$ cat src/rtl/image_frame_packetizer_if.sv
// rtl/image_frame_packetizer_if.sv - pixel input and packet output streams of the frame packetizer
interface image_frame_packetizer_if #(
    parameter int DATA_W = 8
);
    logic [DATA_W-1:0] pix_data;
    logic              pix_valid;
    logic              pix_ready;
    logic [DATA_W-1:0] out_data;
    logic              out_valid;
    logic              out_ready;
    logic              out_sop;
    logic              out_eop;
    logic [1:0]        out_kind;
    logic              line_end;

    modport master (
        output pix_data, pix_valid, out_ready,
        input  pix_ready, out_data, out_valid, out_sop, out_eop, out_kind, line_end
    );

    modport slave (
        input  pix_data, pix_valid, out_ready,
        output pix_ready, out_data, out_valid, out_sop, out_eop, out_kind, line_end
    );
endinterface

$ cat src/rtl/image_frame_packetizer.sv
// rtl/image_frame_packetizer.sv - frames a pixel stream into header/pixels/checksum packets
// Optional FRAME_CNT_EN: appends a wrapping frame counter as a fourth header word.
module image_frame_packetizer #(
    parameter int         DATA_W     = 8,
    parameter int         IMG_WIDTH  = 346,
    parameter int         IMG_HEIGHT = 371,
    parameter logic [7:0] SYNC_WORD  = 8'hA5
) (
    input  logic                     clk,
    input  logic                     rst,
    input  logic                     start,
    output logic                     busy,
    output logic                     frame_done,
    image_frame_packetizer_if.slave  bus
);
`ifdef FRAME_CNT_EN
    localparam int HDR_N = 4;
`else
    localparam int HDR_N = 3;
`endif
    localparam logic [1:0] HDR_LAST = 2'(HDR_N - 1);
    localparam int COL_W  = (IMG_WIDTH  > 1) ? $clog2(IMG_WIDTH)  : 1;
    localparam int LINE_W = (IMG_HEIGHT > 1) ? $clog2(IMG_HEIGHT) : 1;

    typedef enum logic [1:0] {IDLE, HDR, PIX, CSUM} state_t;
    state_t state, state_next;

    logic [1:0]        hdr_idx;
    logic [COL_W-1:0]  col;
    logic [LINE_W-1:0] line;
    logic [DATA_W-1:0] acc;
    logic [DATA_W-1:0] hdr_word;

    logic [DATA_W-1:0] data_r;
    logic              valid_r;
    logic [1:0]        kind_r;
    logic              sop_r;
    logic              eop_r;
    logic              le_r;

    logic              can_load;
    logic              load;
    logic [DATA_W-1:0] ld_data;
    logic [1:0]        ld_kind;
    logic              ld_sop;
    logic              ld_eop;
    logic              ld_le;
    logic              pix_ready;
    logic              pix_take;
    logic              hdr_enter;
    logic              col_last;
    logic              line_last;

`ifdef FRAME_CNT_EN
    logic [DATA_W-1:0] frame_cnt;

    always_ff @(posedge clk) begin
        if (rst) begin
            frame_cnt <= '0;
        end else if (frame_done) begin
            frame_cnt <= frame_cnt + DATA_W'(1);
        end
    end
`endif

    always_comb begin
        hdr_word = '0;
        case (hdr_idx)
            2'd0:    hdr_word = DATA_W'(SYNC_WORD);
            2'd1:    hdr_word = DATA_W'(IMG_WIDTH);
            2'd2:    hdr_word = DATA_W'(IMG_HEIGHT);
`ifdef FRAME_CNT_EN
            default: hdr_word = frame_cnt;
`else
            default: hdr_word = '0;
`endif
        endcase
    end

    // The output register accepts a new word when empty or draining this cycle.
    assign can_load  = !valid_r || bus.out_ready;
    assign col_last  = (col == COL_W'(IMG_WIDTH - 1));
    assign line_last = (line == LINE_W'(IMG_HEIGHT - 1));

    always_ff @(posedge clk) begin
        if (rst) begin
            state <= IDLE;
        end else begin
            state <= state_next;
        end
    end

    always_comb begin
        state_next = state;
        load       = 1'b0;
        ld_data    = '0;
        ld_kind    = 2'd0;
        ld_sop     = 1'b0;
        ld_eop     = 1'b0;
        ld_le      = 1'b0;
        pix_ready  = 1'b0;
        pix_take   = 1'b0;
        hdr_enter  = 1'b0;
        case (state)
            IDLE: begin
                if (start) begin
                    state_next = HDR;
                    hdr_enter  = 1'b1;
                end
            end
            HDR: begin
                if (can_load) begin
                    load    = 1'b1;
                    ld_data = hdr_word;
                    ld_sop  = (hdr_idx == 2'd0);
                    if (hdr_idx == HDR_LAST) begin
                        state_next = PIX;
                    end
                end
            end
            PIX: begin
                pix_ready = can_load;
                if (can_load && bus.pix_valid) begin
                    pix_take = 1'b1;
                    load     = 1'b1;
                    ld_data  = bus.pix_data;
                    ld_kind  = 2'd1;
                    ld_le    = col_last;
                    if (col_last && line_last) begin
                        state_next = CSUM;
                    end
                end
            end
            CSUM: begin
                // Once the checksum sits in the register, only wait for its acceptance.
                if (valid_r && eop_r) begin
                    if (bus.out_ready) begin
                        state_next = IDLE;
                    end
                end else if (can_load) begin
                    load    = 1'b1;
                    ld_data = acc;
                    ld_kind = 2'd2;
                    ld_eop  = 1'b1;
                end
            end
            default: state_next = IDLE;
        endcase
    end

    always_ff @(posedge clk) begin
        if (rst) begin
            hdr_idx <= 2'd0;
            col     <= '0;
            line    <= '0;
            acc     <= '0;
        end else begin
            if (hdr_enter) begin
                hdr_idx <= 2'd0;
                col     <= '0;
                line    <= '0;
                acc     <= '0;
            end else if (state == HDR && load) begin
                hdr_idx <= hdr_idx + 2'd1;
            end
            if (pix_take) begin
                acc <= acc + bus.pix_data;
                if (col_last) begin
                    col  <= '0;
                    line <= line_last ? '0 : line + LINE_W'(1);
                end else begin
                    col <= col + COL_W'(1);
                end
            end
        end
    end

    always_ff @(posedge clk) begin
        if (rst) begin
            valid_r <= 1'b0;
            data_r  <= '0;
            kind_r  <= 2'd0;
            sop_r   <= 1'b0;
            eop_r   <= 1'b0;
            le_r    <= 1'b0;
        end else if (load) begin
            valid_r <= 1'b1;
            data_r  <= ld_data;
            kind_r  <= ld_kind;
            sop_r   <= ld_sop;
            eop_r   <= ld_eop;
            le_r    <= ld_le;
        end else if (bus.out_ready) begin
            valid_r <= 1'b0;
        end
    end

    assign busy          = (state != IDLE);
    assign frame_done    = (state == CSUM) && valid_r && eop_r && bus.out_ready;
    assign bus.pix_ready = pix_ready;
    assign bus.out_data  = data_r;
    assign bus.out_valid = valid_r;
    assign bus.out_kind  = kind_r;
    assign bus.out_sop   = sop_r;
    assign bus.out_eop   = eop_r;
    assign bus.line_end  = le_r;
endmodule

$ cat src/flat_wrapper.sv
// flat-port wrapper written by rule: the top's interface ports become plain ports
module image_frame_packetizer_flat 
#(
    parameter int         DATA_W     = 8,
    parameter int         IMG_WIDTH  = 346,
    parameter int         IMG_HEIGHT = 371,
    parameter logic [7:0] SYNC_WORD  = 8'hA5
)
  (clk, rst, start, busy, frame_done, bus_pix_data, bus_pix_valid, bus_out_ready, bus_pix_ready, bus_out_data, bus_out_valid, bus_out_sop, bus_out_eop, bus_out_kind, bus_line_end);
  image_frame_packetizer_if #(.DATA_W(DATA_W)) bus_i ();
  input  logic clk;
  input  logic rst;
  input  logic start;
  output logic busy;
  output logic frame_done;
  input wire logic [$bits(bus_i.pix_data)-1:0] bus_pix_data;
  input wire logic [$bits(bus_i.pix_valid)-1:0] bus_pix_valid;
  input wire logic [$bits(bus_i.out_ready)-1:0] bus_out_ready;
  output wire logic [$bits(bus_i.pix_ready)-1:0] bus_pix_ready;
  output wire logic [$bits(bus_i.out_data)-1:0] bus_out_data;
  output wire logic [$bits(bus_i.out_valid)-1:0] bus_out_valid;
  output wire logic [$bits(bus_i.out_sop)-1:0] bus_out_sop;
  output wire logic [$bits(bus_i.out_eop)-1:0] bus_out_eop;
  output wire logic [$bits(bus_i.out_kind)-1:0] bus_out_kind;
  output wire logic [$bits(bus_i.line_end)-1:0] bus_line_end;
  assign bus_i.pix_data = bus_pix_data;
  assign bus_i.pix_valid = bus_pix_valid;
  assign bus_i.out_ready = bus_out_ready;
  assign bus_pix_ready = bus_i.pix_ready;
  assign bus_out_data = bus_i.out_data;
  assign bus_out_valid = bus_i.out_valid;
  assign bus_out_sop = bus_i.out_sop;
  assign bus_out_eop = bus_i.out_eop;
  assign bus_out_kind = bus_i.out_kind;
  assign bus_line_end = bus_i.line_end;
  image_frame_packetizer #(.DATA_W(DATA_W), .IMG_WIDTH(IMG_WIDTH), .IMG_HEIGHT(IMG_HEIGHT), .SYNC_WORD(SYNC_WORD)) u_core (.clk(clk), .rst(rst), .start(start), .busy(busy), .frame_done(frame_done), .bus(bus_i));
endmodule
$ cat config.mk
export PLATFORM = ihp-sg13g2
export DESIGN_NAME = image_frame_packetizer_flat
export DESIGN_NICKNAME = d
export VERILOG_FILES = /design/src/rtl/image_frame_packetizer_if.sv /design/src/rtl/image_frame_packetizer.sv /design/src/flat_wrapper.sv
export SDC_FILE = /design/constraint.sdc
export NUM_CORES = 1
export LEC_CHECK = 0
export ABC_AREA = 1
export BUFFER_PORTS_ARGS = -buffer_cell sg13g2_buf_2
export CORE_ASPECT_RATIO = 0.8
export CORE_UTILIZATION = 40
export DETAILED_ROUTE_END_ITERATION = 12
export PLACE_DENSITY_LB_ADDON = 0.3
export SLEW_MARGIN = 10
export SYNTH_ARGS = -nofsm -noshare
export SYNTH_HDL_FRONTEND = slang
export SYNTH_SLANG_ARGS = --single-unit
$ cat constraint.sdc
create_clock -name clk -period 1.6 [get_ports clk]
set_input_delay 0.24 -clock clk [delete_from_list [all_inputs] [get_ports clk]]
set_output_delay 0.24 -clock clk [all_outputs]
set_load 0.01 [all_outputs]
==> results.toml <==
[run_status]
status = "finished, final reports clean"

[setup_path]
timing.rr.end = "u_core.acc[7]$_SDFFE_PP0P_"
crit_buf_inv = 0
reg2reg_setup_slack_ps = 280
r2r_cells = 14
crit_top_cell = "nand2_2"
crit_family = "simple AND/OR/NAND/NOR gates"
crit_arrival_ps = 1420
critPathSlowestCell = "dfrbpq_1"
critical_path.max_fanout = 4
cp.required_ps = 1700
worstSetupStartpointType = "flop"
cp-end-kind = "flop"
timing.rr.start = "u_core.acc[0]$_SDFFE_PP0P_"
slowest_delay_ps = 230
critical_path_class = "flop to flop"
worstPathCellList = "nand2_2 > o21ai_1 > nand2_2 > nand2_2 > nand2_2 > nand2_2 > nand2_2 > nand2_2 > nand2_2 > nand3_1 > nand2_1 > nand2_1 > nand3_1 > a21oi_1"
crit_end = "u_core.acc[7]$_SDFFE_PP0P_"
cp.depth = 14
cp-startpoint = "u_core.acc[0]$_SDFFE_PP0P_"

[drt]
wl_per_cell_um = 20.09
drtPass1Iterations = 4
vias = 2151
vias_per_cell = 5.544
finalWirelength_um = 7793
drcViolationCount = 0
drt_iter0_drc = 95
ant_nets = 0

[sta]
slew_headroom_pct = 90.92
hold_viol_final = 0
max_freq_mhz = 758.7
drv_fanout = 0
fin_crit_sh_pct = 82.37
setup_viol = 0
tightestPinTransition_ps = 227.7
period_needed_ps = 1318
grt_setup_unrepaired = "no"
finalMaxSlewViolations = 0
fin_skew_ps = 5.463
fin_tns_setup_ps = 0

[cells_and_area]
area_delta_synth_final_pct = 16.78
postLayoutCellArea_sq_um = 5089
nets = 398
fillerInstances = 657
final_common_cell = "nand2_1"
final_cell_mix = "49 x nand2_1, 43 x dfrbpq_1, 43 x tiehi"
antennaDiodeCount = 0
drive_gt1_share_pct = 17.27

[clocking]
postCtsHoldBufs = 0
cts.clk_slew.worst_paths_ps = 50
cts_resized = 0
cts-htree-levels = 3
cts_root_buffer = "buf_4"
cts_buffer_depth = 2
cts_sinks = 43
tritoncts = "done"
cts_setup_buffers = 0
numCtsBuffers = 9
worstSkewPairLatency_ps = 230

[floorplan]
die-area_sq_um = 19470
core-area_sq_um = 10540
fp.dieW_um = 151.7
rows = 24
die_y_um = 128.4
ios = 30
initial_core_util_pct = 41.36
tap_cells = 0

[synthesis]
syn-cell-area_sq_um = 4358
ys_ff_latch = 43
ys_warn_count = 1
syn_inst = 301
avgSynthCellArea_sq_um = 14.48
synthFlopType = "dfrbpq_1"
synth-seq-area-share_pct = 48.34
yosysUniqueCellTypes = 30

[min_path]
hold_class = "primary input to flop"

[placement]
dp_hpwl_um = 6174
routabilityCongestion = 0.4835
placedInstanceArea_sq_um = 4932
numPortBuffers = 29

[run]
max_cap_violations = 0

[power_and_ir_drop]
power.total_uw = 2437
power_leakage_uw = 0.3499
powerDensity_nw_per_um2 = 478.9
peakVddDrop_mv = 4.497

[grt]
grt_pass1_wl_um = 12600
grt_usage_pct = 5.731
grt_overflow = 0
grt_antenna_before_repair = 0
grt_pass1_vias = 2161
grt_max_degree = 9
flip-flops by register name (all words and copies together), names as in the netlist:
register and cells:
u_core.line 9, u_core.state 2, u_core.bus.out_sop 1, u_core.bus.out_data 8, u_core.hdr_idx 2, u_core.col 9, u_core.bus.out_kind 2, u_core.acc 8
u_core.bus.line_end 1, u_core.bus.out_valid 1
worst reg2reg max path: cells and delay by family, from the launching register on:
family          cells  stage delay, ps
simple gates       12             710
compound gates      2             260
flops               1             230
layer usage:
layer / global-route usage (%) / up-vias / wire [um]
Metal1: - / 1168 / -
Metal2: 12.93 / 965 / 3834
Metal3: 10.33 / 18 / 3917
Metal4: 0 / 0 / 41
Metal5: 0 / - / 0
where the power goes:
group / switching, uW / internal (uW) / total, uW
Sequential: 41.6 / 1560 / 1600
Clock: 251 / 216 / 468
Combinational: 239 / 128 / 366
worst min-delay path by stage:
stage / startpoint / end / slack (ps) / depth (start not counted)
finish: rst / u_core.line[5]$_SDFF_PP0_ / 200 / 2
global route: rst / u_core.line[5]$_SDFF_PP0_ / 190 / 2
CTS: rst / u_core.line[5]$_SDFF_PP0_ / 200 / 2
detailed placement: u_core.line[3]$_SDFF_PP0_ / u_core.line[3]$_SDFF_PP0_ / 290 / 1
global placement: u_core.line[3]$_SDFF_PP0_ / u_core.line[3]$_SDFF_PP0_ / 290 / 1
floorplan: u_core.line[3]$_SDFF_PP0_ / u_core.line[3]$_SDFF_PP0_ / 260 / 1
cell usage after synthesis, types with 5 or more instances:
cell type,number,area [sq um]
nand2_1,49,355.6
dfrbpq_1,43,2107
a21oi_1,37,335.7
inv_1,37,201.4
nor2_1,28,203.2
o21ai_1,16,145.2
a221oi_1,14,203.2
nand2_2,13,141.5
nor3_1,9,81.65
nand3_1,7,63.50
nor2_2,7,76.20
a22oi_1,6,65.09
xor2_1,6,87.09
buf_1,5,36.29
inv_2,5,36.29
stage by stage:
step / hold WS, ps / setup slack, ps / utilization (%) / std cells
floorplan: 259.8 / 432.5 / - / 343
CTS: 198.6 / 278.5 / 48.30 / 388
global route: 188.2 / 132.8 / 48.30 / 388
finish: 203.0 / 282.0 / 48.30 / 388
global placement: 285.2 / 224.3 / 46.80 / 374
detailed placement: 290.9 / 196.8 / 46.80 / 374
cells by family (layout without fill, tap and decap cells):
| family | count (synthesis) | count (layout) | synth area share [%] |
|---|---|---|---|
| compound gates | 74 | 74 | 17.48 |
| xor+xnor | 7 | 7 | 2.332 |
| buf+inv | 51 | 96 | 7.286 |
| flops | 43 | 43 | 48.34 |
| other cells | 1 | 43 | 0.1665 |
| simple gates | 125 | 125 | 24.40 |
final cells by class:
class	instances	area [sq um]	share of cell area, %
Clock buffer	9	130.6	2.567
Timing Repair Buffer	39	337.5	6.631
Multi-Input combinational cell	206	1927	37.86
Sequential cell	43	2107	41.39
Inverter	43	248.6	4.884
Clock inverter	5	27.22	0.5348
Tie cell	43	312.1	6.132
Note: power is estimated with default switching activity, not from simulation.
